===== config.mk =====
export PLATFORM = ihp-sg13g2
export DESIGN_NAME = nes6502_biu_flat
export DESIGN_NICKNAME = d
export VERILOG_FILES = /design/src/rtl/nes6502_biu_if.sv /design/src/rtl/nes6502_biu.sv /design/src/flat_wrapper.sv
export SDC_FILE = /design/constraint.sdc
export NUM_CORES = 1
export LEC_CHECK = 0
export BUFFER_PORTS_ARGS = -buffer_cell sg13g2_buf_4
export CAP_MARGIN = 20
export CORE_MARGIN = 25
export CORE_UTILIZATION = 60
export CTS_BUF_LIST = sg13g2_buf_8
export CTS_CLUSTER_SIZE = 6
export DETAILED_ROUTE_END_ITERATION = 12
export PLACE_DENSITY = 0.93
export SETUP_SLACK_MARGIN = 0.2
export SLEW_MARGIN = 20
export SYNTH_ARGS = -nofsm -noshare
export SYNTH_HDL_FRONTEND = slang
export SYNTH_SLANG_ARGS = --single-unit

===== constraint.sdc =====
create_clock -name clock -period 1.85 [get_ports clock]
set_clock_uncertainty 0.05 [all_clocks]
set_input_delay 0.2775 -clock clock [delete_from_list [all_inputs] [get_ports clock]]
set_output_delay 0.2775 -clock clock [all_outputs]
set_load 0.02 [all_outputs]

===== src/rtl/nes6502_biu_if.sv =====
// Signal bundle between nes6502_biu, the execute unit and the memory port.
// slave = BIU side, master = execute unit / memory side.
interface nes6502_biu_if #(parameter int ADDR_W = 16);
   logic              req;
   logic [2:0]        op;
   logic [ADDR_W-1:0] addr_in;
   logic [7:0]        wdata;
   logic              pc_load;
   logic [ADDR_W-1:0] pc_value;
   logic              busy;
   logic              done;
   logic [15:0]       rdata;
   logic [ADDR_W-1:0] pc;
   logic [7:0]        sp;
   logic [ADDR_W-1:0] address;
   logic [7:0]        data;
   logic [7:0]        out;
   logic              rd;
   logic              we;

   modport slave (input  req, op, addr_in, wdata, pc_load, pc_value, data,
                  output busy, done, rdata, pc, sp, address, out, rd, we);
   modport master (output req, op, addr_in, wdata, pc_load, pc_value, data,
                   input  busy, done, rdata, pc, sp, address, out, rd, we);
endinterface


===== src/rtl/nes6502_biu.sv =====
// 6502 bus interface unit: owns PC/SP, sequences memory ops and the reset-vector boot.
// Optional NMOS_PAGE_WRAP_EN: READ16 high byte wraps within the page (NMOS JMP (ind) bug).
module nes6502_biu #(
   parameter int          ADDR_W       = 16,
   parameter logic [15:0] RESET_VECTOR = 16'hFFFC,
   parameter logic [7:0]  STACK_PAGE   = 8'h01,
   parameter logic [7:0]  SP_INIT      = 8'hFD
) (
   input logic          clock,
   input logic          reset,
   nes6502_biu_if.slave bif
);
   typedef enum logic [2:0] {BOOT, IDLE, ADDR_LO, DATA_LO, DATA_HI, WRITE, DONE} state_t;

   localparam logic [2:0] OP_FETCH  = 3'd0, OP_READ = 3'd1, OP_READ16 = 3'd2, OP_WRITE = 3'd3,
                          OP_PUSH   = 3'd4, OP_POP  = 3'd5, OP_VECTOR = 3'd6, OP_NOP   = 3'd7;

   state_t            state, nxt;
   logic [2:0]        op_q;
   logic              boot_q, bus_q, two_byte;
   logic [ADDR_W-1:0] cursor, pc_q, hi_addr;
   logic [7:0]        sp_q, out_q;
   logic [15:0]       rdata_q;

   function automatic logic [ADDR_W-1:0] stack_addr(input logic [7:0] s);
      return ADDR_W'({STACK_PAGE, s});
   endfunction

   assign two_byte = (op_q == OP_READ16) || (op_q == OP_VECTOR);

`ifdef NMOS_PAGE_WRAP_EN
   always_comb begin
      hi_addr = cursor + ADDR_W'(1);
      if (op_q == OP_READ16) hi_addr = {cursor[ADDR_W-1:8], cursor[7:0] + 8'd1};
   end
`else
   assign hi_addr = cursor + ADDR_W'(1);
`endif

   always_ff @(posedge clock) begin
      if (reset) state <= BOOT;
      else       state <= nxt;
   end

   always_comb begin
      nxt = state;
      case (state)
         BOOT:       nxt = ADDR_LO;
         IDLE, DONE: begin
            nxt = IDLE;
            if (bif.req)
               nxt = (bif.op == OP_WRITE || bif.op == OP_PUSH || bif.op == OP_NOP) ? WRITE : ADDR_LO;
         end
         ADDR_LO:    nxt = DATA_LO;
         DATA_LO:    nxt = two_byte ? DATA_HI : DONE;
         DATA_HI:    nxt = boot_q ? IDLE : DONE;
         WRITE:      nxt = DONE;
         default:    nxt = IDLE;
      endcase
   end

   always_comb begin
      bif.busy    = !(state == IDLE || state == DONE);
      bif.done    = (state == DONE);
      bif.rd      = (state == ADDR_LO) || (state == DATA_LO && two_byte);
      bif.we      = (state == WRITE) && (op_q != OP_NOP);
      bif.address = bus_q ? cursor : pc_q;
   end

   assign bif.pc    = pc_q;
   assign bif.sp    = sp_q;
   assign bif.rdata = rdata_q;
   assign bif.out   = out_q;

   always_ff @(posedge clock) begin
      if (reset) begin
         pc_q    <= '0;
         sp_q    <= SP_INIT;
         rdata_q <= '0;
         out_q   <= '0;
         op_q    <= OP_VECTOR;
         boot_q  <= 1'b1;
         bus_q   <= 1'b1;
         cursor  <= ADDR_W'(RESET_VECTOR);
      end else begin
         case (state)
            IDLE, DONE: begin
               if (bif.pc_load) pc_q <= bif.pc_value;
               if (bif.req) begin
                  op_q   <= bif.op;
                  boot_q <= 1'b0;
                  bus_q  <= (bif.op != OP_FETCH);
                  cursor <= bif.addr_in;
                  case (bif.op)
                     OP_PUSH: begin
                        cursor <= stack_addr(sp_q);
                        sp_q   <= sp_q - 8'd1;
                        out_q  <= bif.wdata;
                     end
                     // pre-increment: POP reads the slot above the current SP
                     OP_POP: begin
                        cursor <= stack_addr(sp_q + 8'd1);
                        sp_q   <= sp_q + 8'd1;
                     end
                     OP_WRITE: out_q <= bif.wdata;
                     default: ;
                  endcase
               end
            end
            ADDR_LO: if (two_byte) cursor <= hi_addr;
            DATA_LO: begin
               rdata_q <= {8'h00, bif.data};
               if (op_q == OP_FETCH) pc_q <= pc_q + ADDR_W'(1);
            end
            DATA_HI: begin
               rdata_q[15:8] <= bif.data;
               if (op_q == OP_VECTOR) pc_q <= ADDR_W'({bif.data, rdata_q[7:0]});
            end
            default: ;
         endcase
      end
   end
endmodule


===== src/flat_wrapper.sv =====
// flat-port wrapper written by rule: the top's interface ports become plain ports
module nes6502_biu_flat 
#(
   parameter int          ADDR_W       = 16,
   parameter logic [15:0] RESET_VECTOR = 16'hFFFC,
   parameter logic [7:0]  STACK_PAGE   = 8'h01,
   parameter logic [7:0]  SP_INIT      = 8'hFD
)
  (clock, reset, bif_req, bif_op, bif_addr_in, bif_wdata, bif_pc_load, bif_pc_value, bif_data, bif_busy, bif_done, bif_rdata, bif_pc, bif_sp, bif_address, bif_out, bif_rd, bif_we);
  nes6502_biu_if #(.ADDR_W(ADDR_W)) bif_i ();
  input logic clock;
  input logic reset;
  input wire logic [$bits(bif_i.req)-1:0] bif_req;
  input wire logic [$bits(bif_i.op)-1:0] bif_op;
  input wire logic [$bits(bif_i.addr_in)-1:0] bif_addr_in;
  input wire logic [$bits(bif_i.wdata)-1:0] bif_wdata;
  input wire logic [$bits(bif_i.pc_load)-1:0] bif_pc_load;
  input wire logic [$bits(bif_i.pc_value)-1:0] bif_pc_value;
  input wire logic [$bits(bif_i.data)-1:0] bif_data;
  output wire logic [$bits(bif_i.busy)-1:0] bif_busy;
  output wire logic [$bits(bif_i.done)-1:0] bif_done;
  output wire logic [$bits(bif_i.rdata)-1:0] bif_rdata;
  output wire logic [$bits(bif_i.pc)-1:0] bif_pc;
  output wire logic [$bits(bif_i.sp)-1:0] bif_sp;
  output wire logic [$bits(bif_i.address)-1:0] bif_address;
  output wire logic [$bits(bif_i.out)-1:0] bif_out;
  output wire logic [$bits(bif_i.rd)-1:0] bif_rd;
  output wire logic [$bits(bif_i.we)-1:0] bif_we;
  assign bif_i.req = bif_req;
  assign bif_i.op = bif_op;
  assign bif_i.addr_in = bif_addr_in;
  assign bif_i.wdata = bif_wdata;
  assign bif_i.pc_load = bif_pc_load;
  assign bif_i.pc_value = bif_pc_value;
  assign bif_i.data = bif_data;
  assign bif_busy = bif_i.busy;
  assign bif_done = bif_i.done;
  assign bif_rdata = bif_i.rdata;
  assign bif_pc = bif_i.pc;
  assign bif_sp = bif_i.sp;
  assign bif_address = bif_i.address;
  assign bif_out = bif_i.out;
  assign bif_rd = bif_i.rd;
  assign bif_we = bif_i.we;
  nes6502_biu #(.ADDR_W(ADDR_W), .RESET_VECTOR(RESET_VECTOR), .STACK_PAGE(STACK_PAGE), .SP_INIT(SP_INIT)) u_core (.clock(clock), .reset(reset), .bif(bif_i));
endmodule

# Yosys cells after proc, flatten, opt, wreduce, memory -nomap -nowiden
# Cells that the tools add are included.
# op_classes
multipliers	0
reduce_logical	22
order_cmp	0
n_shift	0
n_eq_ne	18
add_sub_neg	4
n_div	0
muxes	16
bitwise_logic	0
# ops
operator	count
$mux 16	6
$pmux 16 s2	2
$pmux 16 s3	1
$add 16x1->16 const B	2
$pmux 8 s2	2
$eq 3x3->1 const B	7
$pmux 3 s6	1
$eq 3x2->1 const B	4
$mux 3	3
$reduce_and 3->1	3
$add 8x1->8 const B	1
$sub 8x1->8 const B	1
$logic_not 3->1	2
$ne 2x2->1 const B	3
$reduce_bool 2->1	3
$reduce_bool 3->1	2
$logic_or 1x1->1	5
$ne 2x1->1 const B	2
$reduce_and 4->1	1
$reduce_or 2->1	2
$eq 3x1->1 const B	1
$ne 3x3->1 const B	1
$logic_and 1x1->1	2
$mux 2	1
2 further kinds	2
# word_totals
wordCells	70
ram_bits	0
latch_bits	0
n_memories	0
mem_bits_ro	0
out_inout_bits	68
regBits	72

# Logic depth before layout (Yosys ltp)
# Gate-level depths: netlist of the first run.
# logic_depth
ltp_word	6
ltp_mapped	9

# Least setup slack after synthesis of the first run
# Ideal clock, no wire load.
# synth_path
kind	register to register
startpoint	register u_core.sp_q[1] (netlist: u_core.bif.sp[1])
endpoint	register u_core.sp_q[7] (netlist: u_core.bif.sp[7])
path_slack_ns	0.568
required_ns	1.674
path_stages_with_launch	8
arrival_ns	1.106
setup_time_ns	0.126
n_path_buf	2
path_cell_list	dfrbpq_1 -> buf_4 -> and4_1 -> buf_4 -> nand4_1 -> a221oi_1 -> xnor2_1 -> nand2_1
# synth_via
elab_chain_len	2
elab_cells_between_ends	3
# synth_rtl
item	line_no	source
from (decl)	nes6502_biu.sv:22	logic [7:0] sp_q, out_q;
from (signal assigned)	nes6502_biu.sv:97	sp_q <= sp_q - 8'd1;
from (signal assigned)	nes6502_biu.sv:103	sp_q <= sp_q + 8'd1;
$add 8x1->8 or $sub 8x1->8 (tied branches)	nes6502_biu.sv:103, nes6502_biu.sv:97	
$pmux 8 s2 *	nes6502_biu.sv:94	case (bif.op)
# Every way passes the cells marked *; elsewhere a longest branch is shown, timed or not.
# A chain may end at the register's enable or synchronous reset.

# Worst setup path in the final report of the first run
# layout_path
startpoint	register u_core.state[1]
endpoint	register u_core.pc_q[15] (netlist: u_core.bif.pc[15])
# layout_via
elab_chain_len	4
elab_cells_between_ends	11
# layout_rtl
item	line_no	source
from (decl)	nes6502_biu.sv:18	state_t state, nxt;
from (signal assigned)	nes6502_biu.sv:42	else state <= nxt;
$eq 3x3->1 or $eq 3x1->1 (tied branches)	nes6502_biu.sv:86	case (state)
$reduce_or 2->1	nes6502_biu.sv:86	
$ne 2x2->1 (no line) or $reduce_bool 3->1 (tied branches)	n/a	
$reduce_and 4->1 (no line)	n/a	
to (signal assigned)	nes6502_biu.sv:88	if (bif.pc_load) pc_q <= bif.pc_value;
to (signal assigned)	nes6502_biu.sv:113	if (op_q == OP_FETCH) pc_q <= pc_q + ADDR_W'(1);
to (signal assigned)	nes6502_biu.sv:117	if (op_q == OP_VECTOR) pc_q <= ADDR_W'({bif.data, rdata_q[7:0]});
to (decl)	nes6502_biu.sv:21	logic [ADDR_W-1:0] cursor, pc_q, hi_addr;
# Several ways; a longest one is shown, not always the timed one.

==> results of run 1 <==
## power by group through the flow
| stage | clock, mW | sequential, mW | combinational (mW) |
|---|---|---|---|
| 2_1_floorplan | 0 | 2.33 | 0.734 |
| 3_3_place_gp | 0 | 2.36 | 1.01 |
| 3_5_place_dp | 0 | 2.37 | 1.05 |
| 4_1_cts | 1.14 | 2.35 | 1.06 |
| 5_1_grt | 1.20 | 2.37 | 1.17 |
| 6_report | 1.12 | 2.35 | 1.08 |
## cells by family after synthesis
kind of cell           count (synthesis)  synth area share
AO/OA/AOI/OAI                        165            0.1910
multiplexers                          23           0.04661
XOR/XNOR                              10           0.01614
flip-flops                            72            0.3923
AND/OR/NAND/NOR                      254            0.2534
buffers and inverters                 87           0.09968
other                                  1         0.0008072
## synthesized netlist by cell type, drive strengths merged (11+ instances only)
cell	number
a221oi	20
nand4	14
and2	26
a21oi	54
or3	11
a22oi	15
nor3	22
a21o	22
o21ai	54
inv	20
nor2	58
buf	67
mux2	23
dfrbpq	72
nor4	11
nand2	46
or2	15
nand3	18
## sequential cells by signal, indices dropped and copies added (netlist names)
| signal | cells |
|---|---|
| u_core.bif.pc | 16 |
| u_core.bif.rdata | 16 |
| u_core.cursor | 16 |
| u_core.bif.out | 8 |
| u_core.bif.sp | 8 |
| u_core.op_q | 3 |
| u_core.state | 3 |
| u_core.boot_q | 1 |
| u_core.bus_q | 1 |
## routing by layer
| metal | routed length [um] | GRT usage | vias up |
|---|---|---|---|
| Metal5 | 92 | 0 | - |
| Metal4 | 2002 | 0.009833 | 17 |
| Metal2 | 11330 | 0.2709 | 2385 |
| Metal1 | - | - | 2541 |
| Metal3 | 9486 | 0.1501 | 330 |
## metrics by stage
stage          hold slack [ps]  cell area, sq um  std cells  setup slack (ps)
3_3_place_gp             250.2             10890        788             334.8
3_5_place_dp             254.7             10910        790             115.7
5_1_grt                  163.8             11410        821             182.9
6_report                 181.6             11410        821             290.6
2_1_floorplan            236.9              9507        683             568.0
4_1_cts                  165.3             11360        816             266.5
## critical path: cells and delay by family (launching register included)
kind / cells / cell delay [ps]
buf+inv: 2 / 320
simple gates: 2 / 310
compound gates: 2 / 270
flops: 1 / 240
mux: 1 / 240
## timing repair
item / 4_1_cts / 5_1_grt
setup endpoints to repair: 10 / 18
gates resized for setup: 0 / 4
setup buffers: 1 / 5
pin swaps: 1 / 2
## path summary, 6_finish.rpt
check / endpoint / cells after the start
worst max-delay path: u_core.bif.pc[15] / 7
worst min-delay path: u_core.bif.rdata[1] / 3
worst max register to register: u_core.bif.pc[15] / 7
worst min register to register: u_core.bif.rdata[8] / 2
## layout by cell type, fill, tap and decap left out, types with 20 or more instances in the layout
master and count:
buf_4 123, nor3_1 22, inv_1 28, a21oi_1 53, nor2_1 54, a221oi_1 20
o21ai_1 54, tiehi 72, dfrbpq_1 72, a21o_1 22, buf_1 50, and2_1 25
nand2_1 45, mux2_1 22
## final cells by class
class                      instances  share of cell area
clock inverter                     8            0.003815
inverter                          20            0.009537
multi-input combinational        452              0.4004
sequential                        72              0.3090
timing repair buffer             180              0.1963
clock buffer                      17             0.03513
tie                               72             0.04578
==> reports/metrics.yaml, run 1 <==
ys_ff_latch: 72
worstSetupPathType: "reg2reg"
finalCriticalPeriod_ps: 1559
hp-start: "bif_data[1]"
cts_root_buf: "buf_8"
areaGrowthSynthToFinish_pct: 26.94
slew_headroom: 0.8568
cts_hold_buffers: 0
worstPathCellList: "buf_1, nand2b_1, buf_1, mux2_1, a221oi_1, or2_1, a21oi_1"
routed_wl_mm: 22.91
firstDrtPassIters: 5
seq_area_frac_synth: 0.3923
seq_power_share: 0.516
slowest_delay_ps: 240
p_per_area_nw_per_um2: 399.3
violations: "max-fanout violations"
fin_setup_tns_ps: 0
rsz0062_at_grt: "false"
p_leak_nw: 301.6
syn_inst: 612
drc: 0
synth_flop_cell: "dfrbpq_1"
clkSinkCount: 72
slew_violations: 0
grt_pass1_wl_mm: 34.93
core-area_sq_um: 14750
p_sw_mw: 1.171
antenna_cells: 0
io_pins: 123
timing.fmax_mhz: 641.3
critPathArrivalTime_ps: 1610
worst_pin_slew_ps: 359.1
crit_slowest_cell: "dfrbpq_1"
clk_pin_slew_ps: 30
grt_use_total: 0.1039
htreeDepth: 4
cts_tree: "done"
startpoint_type: "register"
status: "finished with violations"
yosysUniqueCellTypes: 36
setup_viol: 0
crit_path_end_kind: "register"
grt_pass1_vias: 5097
seq_area_sq_um: 3527
ys.warnings.count: 1
antenna_found_initial: 0
cpMostUsedCell: "buf_1"
die_w_um: 172.4
numCtsBuffers: 17
vias: 5273
clockPowerShare: 0.247
power_frac_comb: 0.237
r2r-start: "u_core.state[1]"
drive_gt1_frac: 0.1912
final_util: 0.7740
dp_hpwl_mm: 18.66
ant_nets: 0
netlist_top_cells_area: "dfrbpq_1 39%, o21ai_1 5.4%, a21oi_1 5.3%, nor2_1 4.4%, mux2_1 4.4%"
ff2ff_setup_slack_ps: 290
std_cell_rows: 32
place.gp.congestion: 0.5620
drt_iter0_drc: 540
report.final.hold_viol_count: 0
p_int_mw: 3.386
via_per_inst: 6.423
routedWlPerCell_um: 27.90
fin_crit_sh: 0.8429
synth_top_cell_by_area: "dfrbpq_1"
grt_start_max_net_pins: 17
hold_class: "in2reg"
vdd_drop_max_mv: 13.18
startpoint: "u_core.state[1]"
drv_fanout: 1
required_ps: 1900
swShare: 0.2570
die-area_sq_um: 29730
netlist_area_sq_um: 8992
postSynthAreaPerCell_sq_um: 14.69
multi_input_area_sq_um: 4570
max-cap-violations: 0
start_util: 0.6097
synth_top_area_share: 0.3923
port_buffers: 122
tap_cells: 0
clk_latency_ps: 230
dieHeight_um: 172.4
total_power_mw: 4.557
nNetsFinal: 870
grt_overflow_total: 0
fillCellCount: 594
clk_path_buf_depth: 2
path_max_fanout: 8
No activity file was read; power rests on OpenSTA's default activity.
==> inputs of run 2 (changes only) <==
--- a/config.mk
+++ b/config.mk
@@ -8,11 +8,11 @@
 export BUFFER_PORTS_ARGS = -buffer_cell sg13g2_buf_4
 export CAP_MARGIN = 20
 export CORE_MARGIN = 25
-export CORE_UTILIZATION = 60
+export CORE_UTILIZATION = 57
 export CTS_BUF_LIST = sg13g2_buf_8
 export CTS_CLUSTER_SIZE = 6
 export DETAILED_ROUTE_END_ITERATION = 12
-export PLACE_DENSITY = 0.93
+export PLACE_DENSITY = 0.89
 export SETUP_SLACK_MARGIN = 0.2
 export SLEW_MARGIN = 20
 export SYNTH_ARGS = -nofsm -noshare
==> constraint.sdc (replaced) <==
create_clock -name clock -period 1.5 [get_ports clock]
set_clock_uncertainty 0.05 [all_clocks]
set_input_delay 0.225 -clock clock [delete_from_list [all_inputs] [get_ports clock]]
set_output_delay 0.225 -clock clock [all_outputs]
set_load 0.02 [all_outputs]
==> run 2 against run 1 <==
Compared with the run above:
- clock-buffer cell count unchanged
- the run still ends with max-fanout violations unresolved
- maximum frequency grew 9.6%
- critical endpoint is now u_core.bif.pc[10]
- via count grew 13%
==> reports/metrics.yaml, run 2 (synthesis gave the netlist of run 1 again) <==
grt_pass1_vias: 5359  # +5.1%
timing.fmax_mhz: 702.8  # +9.6%
clk_pin_slew_ps: 30  # about the same
routed_wl_mm: 27.25  # +19%
finalCriticalPeriod_ps: 1423  # -136.4 ps
start_util: 0.5957  # -0.01407
die_w_um: 175.6  # +1.8%
fin_setup_tns_ps: 0  # unchanged
place.gp.congestion: 0.5874  # +4.5%
slew_violations: 0  # unchanged
p_per_area_nw_per_um2: 483.8  # +21%
via_per_inst: 6.688  # +4.1%
clk_latency_ps: 230  # about the same
hold_class: "in2reg"
nNetsFinal: 941  # +8.2%
crit_slowest_cell: "dfrbpq_2"
startpoint_type: "register"
crit_path_end_kind: "register"
drt_iter0_drc: 636  # +18%
drc: 0  # unchanged
std_cell_rows: 32  # unchanged
grt_pass1_wl_mm: 37.33  # +6.9%
tap_cells: 0  # unchanged
clk_path_buf_depth: 2  # unchanged
required_ps: 1510  # -390 ps
rsz0062_at_grt: "true"
vdd_drop_max_mv: 10.65  # -19%
clkSinkCount: 72  # unchanged
violations: "max-fanout violations"
wl_metal2_mm: 13.33  # +18%
grtUsagemetal4: 0.004909  # -0.004924
wl_metal4_mm: 2.675  # +34%
numCtsBuffers: 17  # unchanged
metal3_usage: 0.1604  # +0.01031
status: "finished with violations"
worstPathCellList: "and2_2, mux2_2, a221oi_1, buf_8, buf_16, buf_8, nor2_2, a221oi_1"
slowest_delay_ps: 220  # -20 ps
antenna_found_initial: 0  # unchanged
crit_family: "compound AO/OA/AOI/OAI gates"
htreeDepth: 4  # unchanged
dieHeight_um: 175.6  # +1.8%
final_cell_mix: "132 x buf_4, 79 x buf_1, 72 x tiehi"
fin_crit_sh: 0.9487  # +0.1057
slew_headroom: 0.9090  # +0.05226
p_leak_nw: 283.2  # -6.1%
critPathArrivalTime_ps: 1430  # -180 ps
drive_gt1_frac: 0.2657  # +0.07446
critPathBufInv: 3  # +1
grt.busiest_layer: "Metal2"
max-cap-violations: 0  # unchanged
cts_hold_buffers: 0  # unchanged
drv_fanout: 1  # unchanged
grt_start_max_net_pins: 17  # unchanged
grt_use_total: 0.1061  # +0.002105
routedWlPerCell_um: 30.55  # +9.5%
cts_root_buf: "buf_8"
path_max_fanout: 8  # unchanged
use_metal2: 0.2717  # +0.0008740
io_pins: 123  # unchanged
final_common_cell: "buf_4"
report.final.hold_viol_count: 0  # unchanged
grt_overflow_total: 0  # unchanged
cts_tree: "done"
worst_pin_slew_ps: 228.1  # -131.0 ps
layout_setup_ws_ps: 77.02  # -213.6 ps
ant_nets: 0  # unchanged
antenna_cells: 0  # unchanged
core-area_sq_um: 15100  # +2.4%
dp_hpwl_mm: 18.84  # +1.0%
place_worst_setup_slack_ps: 49.63  # -66.06 ps
wl_metal3_mm: 11.18  # +18%
areaGrowthSynthToFinish_pct: 39.10
port_buffers: 122  # unchanged
vias: 5966  # +13%
setup_viol: 0  # unchanged
die-area_sq_um: 30840  # +3.7%
firstDrtPassIters: 5  # unchanged
worstSetupPathType: "reg2reg"
==> run 2: cell count changes in the layout (fill, tap and decap cells not counted), moves of 8 or more <==
cell / change
buf_2: +18
a21oi_1: -8
a21oi_2: +8
dfrbpq_2: +9
buf_4: +9
dfrbpq_1: -9
buf_8: +12
buf_1: +29
==> run 2: where the power goes <==
group          switching [mW]  internal [mW]  total [mW]
sequential              0.152           2.76        2.91
clock                   0.580          0.840        1.42
combinational           0.893          0.826        1.72
==> run 2: final cells by class <==
type                            instances  area [sq um]
Timing Repair Buffer                  251          3164
Fill cell                             505          2587
Multi-Input combinational cell        452          4723
Clock buffer                           17         401.0
Inverter                               20         110.7
Tie cell                               72         522.5
Sequential cell                        72          3544
Clock inverter                          8         43.55
==> run 2: worst register-to-register path, delay by kind of cell, from the launching register on <==
kind / cells / stage delay (ps)
buffers and inverters: 3 / 290
AO/OA/AOI/OAI: 2 / 380
multiplexers: 1 / 150
AND/OR/NAND/NOR: 2 / 160
flip-flops: 1 / 220
==> run 2: metrics by stage <==
stage | std cells | util | total power, mW | area, sq um | hold slack (ps)
finish | 892 | 0.8286 | 6.051 | 12510 | 130.9
CTS | 864 | 0.7857 | 5.742 | 11860 | 116.7
floorplan | 683 | - | 3.784 | 9507 | 236.9
detailed placement | 814 | 0.7345 | 4.247 | 11090 | 253.8
global route | 892 | 0.8286 | 6.275 | 12510 | 117.3
global placement | 814 | 0.7345 | 4.196 | 11090 | 249.9
==> run 2: repair_timing <==
item / 4_1_cts / 5_1_grt
setup buffers: 25 / 28
pin swaps: 13 / 42
resized for setup: 33 / 70
setup endpoints to repair: 62 / 79
==> run 2: final timing paths <==
kind                                            from                    to  slack, ps  cells after the start
worst max-delay path                 u_core.state[1]     u_core.bif.pc[10]         80                      8
worst min-delay path                     bif_data[7]   u_core.bif.rdata[7]        130                      3
worst max register to register       u_core.state[1]     u_core.bif.pc[10]         80                      8
worst min register to register  u_core.bif.rdata[15]  u_core.bif.rdata[15]        260                      2
==> run 2: per-layer routing <==
layer   share of wire  vias up
Metal5         0.0025        -
Metal2           0.49     2765
Metal3           0.41      505
Metal1              -     2684
Metal4          0.098       12
==> inputs of run 3 (changes only) <==
--- a/config.mk
+++ b/config.mk
@@ -7,7 +7,7 @@
 export LEC_CHECK = 0
 export BUFFER_PORTS_ARGS = -buffer_cell sg13g2_buf_4
 export CAP_MARGIN = 20
-export CORE_MARGIN = 25
+export CORE_ASPECT_RATIO = 0.9
 export CORE_UTILIZATION = 57
 export CTS_BUF_LIST = sg13g2_buf_8
 export CTS_CLUSTER_SIZE = 6
==> run 3 against run 2 <==
Compared with the run above:
- the run still ends with max-fanout violations unresolved
- register-to-register slack about the same
- die area decreased by 16%
- maximum frequency is 0.25% lower
- worst setup slack got worse by 3.6 ps
- critical path depth up 1
- hold slack improved by 4.8 ps
- total power down 2.7%
- sequential share of layout area increased by 0.74 points
- sequential cell count is the same
- first-iteration DRC count fell by 4.9%
- clock-buffer cell count did not move
- critical endpoint is now u_core.bif.pc[15]
- highest routed layer unchanged
==> reports/metrics.yaml, run 3 (synthesis gave the netlist of run 1 again) <==
min_to: "u_core.bif.rdata[1]"
timing.fmax_mhz: 701.0  # -0.25%
via_per_inst: 6.432  # -3.8%
layout_setup_ws_ps: 73.42  # -3.599 ps
hold_class: "in2reg"
io_pins: 123  # unchanged
die-area_sq_um: 25800  # -16%
grt_pass1_wl_mm: 33.73  # -9.6%
die_w_um: 167.4  # -4.7%
slew_headroom: 0.8976  # -0.01143
grt_pass1_vias: 5176  # -3.4%
std_cell_rows: 31  # -3.1%
drive_gt1_frac: 0.2603  # -0.005421
crit_slowest_cell: "dfrbpq_2"
fillCellCount: 590  # +17%
clkSinkCount: 72  # unchanged
path_max_fanout: 8  # unchanged
place.gp.congestion: 0.5535  # -5.8%
tap_cells: 0  # unchanged
routedWlPerCell_um: 28.01  # -8.3%
firstDrtPassIters: 5  # unchanged
routed_wl_mm: 24.54  # -10%
start_util: 0.5813  # -0.01432
ff2ff_setup_slack_ps: 70  # about the same
cts_root_buf: "buf_8"
seq_power_share: 0.494  # +0.013
rsz0062_at_grt: "true"
port_buffers: 122  # unchanged
clk_path_buf_depth: 2  # unchanged
p_per_area_nw_per_um2: 482.8  # -0.20%
dpl_cell_area_sq_um: 11010  # -0.72%
grt_use_total: 0.1142  # +0.008136
fin_crit_sh: 0.9511  # +0.002399
report.final.hold_viol_count: 0  # unchanged
rr_worst_depth: 9  # +1
numCtsBuffers: 17  # unchanged
areaGrowthSynthToFinish_pct: 35.61
grt_start_max_net_pins: 17  # unchanged
p_sw_mw: 1.544  # -5.0%
required_ps: 1550  # +40 ps
final_cell_mix: "131 x buf_4, 72 x tiehi, 70 x buf_1"
dieHeight_um: 154.2  # -12%
max-cap-violations: 0  # unchanged
core-area_sq_um: 15470  # +2.5%
status: "finished with violations"
worstPathCellList: "buf_8, nand3b_1, buf_1, buf_2, buf_4, nor3_1, a221oi_1, or2_1, a21oi_2"
drc: 0  # unchanged
place_worst_setup_slack_ps: 71.23  # +21.60 ps
clk_pin_slew_ps: 30  # about the same
fin_setup_tns_ps: 0  # unchanged
htreeDepth: 4  # unchanged
min_path_cells: 3  # unchanged
total_power_mw: 5.888  # -2.7%
startpoint_type: "register"
hp-start: "bif_data[1]"
r2r-start: "u_core.state[2]"
swShare: 0.2623  # -0.006257
worst_pin_slew_ps: 256.8  # +28.66 ps
antenna_cells: 0  # unchanged
r2r_end: "u_core.bif.pc[15]"
violations: "max-fanout violations"
clk_latency_ps: 230  # about the same
crit_path_end_kind: "register"
dp_hpwl_mm: 17.21  # -8.7%
p_leak_nw: 312.4  # +10%
setup_viol: 0  # unchanged
antenna_found_initial: 0  # unchanged
nNetsFinal: 925  # -1.7%
vias: 5634  # -5.6%
p_int_mw: 4.343  # -1.9%
grt_overflow_total: 0  # unchanged
finalInstanceArea_sq_um: 12190  # -2.5%
critPathArrivalTime_ps: 1470  # +40 ps
worstSetupPathType: "reg2reg"
vdd_drop_max_mv: 13.01  # +22%
final_common_cell: "buf_4"
cts_tree: "done"
finalCriticalPeriod_ps: 1427  # +3.599 ps
ant_nets: 0  # unchanged
drv_fanout: 1  # unchanged
power_frac_comb: 0.270  # -0.014
clockPowerShare: 0.236  # about the same
slowest_delay_ps: 220  # about the same
drt_iter0_drc: 605  # -4.9%
slew_violations: 0  # unchanged
[run 3: power groups by stage]
stage          Clock [mW]  Sequential (mW)  Combinational, mW
2_1_floorplan           0             2.88              0.905
3_3_place_gp            0             2.90               1.26
3_5_place_dp            0             2.91               1.30
4_1_cts              1.40             2.90               1.34
5_1_grt              1.48             2.93               1.70
6_report             1.39             2.91               1.59
[run 3: cell type report]
| cell class | instances | area, sq um | area share |
|---|---|---|---|
| Multi-Input combinational cell | 452 | 4712 | 0.3864 |
| Clock inverter | 8 | 43.55 | 0.003571 |
| Sequential cell | 72 | 3545 | 0.2907 |
| Clock buffer | 17 | 401.0 | 0.03288 |
| Tie cell | 72 | 522.5 | 0.04285 |
| Inverter | 20 | 114.3 | 0.009374 |
| Timing Repair Buffer | 235 | 2856 | 0.2342 |
[run 3: worst max-delay path by stage]
stage	startpoint	end	depth (start not counted)
3_5_place_dp	u_core.state[2]	u_core.bif.pc[8]	7
3_3_place_gp	u_core.state[1]	u_core.bif.pc[8]	8
4_1_cts	u_core.state[1]	u_core.bif.pc[8]	7
5_1_grt	u_core.state[2]	u_core.bif.pc[15]	9
6_report	u_core.state[2]	u_core.bif.pc[15]	9
2_1_floorplan	u_core.bif.sp[1]	u_core.bif.sp[7]	7
[run 3: what timing repair did]
item | CTS | global route
setup buffers | 12 | 34
pin swaps | 5 | 38
hold buffers | 0 | 0
resized for setup | 22 | 65
setup endpoints to repair | 46 | 65
cloned | 0 | 0
[run 3: stage by stage]
step | cells | hold slack [ps] | utilization
after detailed placement | 805 | 251.9 | 0.7117
final | 876 | 135.7 | 0.7884
after global placement | 805 | 250.0 | 0.7117
after floorplan | 683 | 236.9 | -
after global routing | 876 | 121.5 | 0.7884
after CTS | 842 | 112.5 | 0.7504
[run 3: layer usage]
metal   routed length, um  up-vias  share of wire  GRT usage
Metal1                  -     2659              -          -
Metal5                 89        -         0.0036          0
Metal2              12110     2566           0.49     0.2922
Metal3              10160      394           0.41     0.1768
Metal4               2178       15          0.089   0.001969
[run 3: critical path: cells and delay by family (launching register included)]
family,cells,cell delay (ps)
AO/OA/AOI/OAI,2,180
buffers and inverters,4,390
AND/OR/NAND/NOR,3,460
flip-flops,1,220
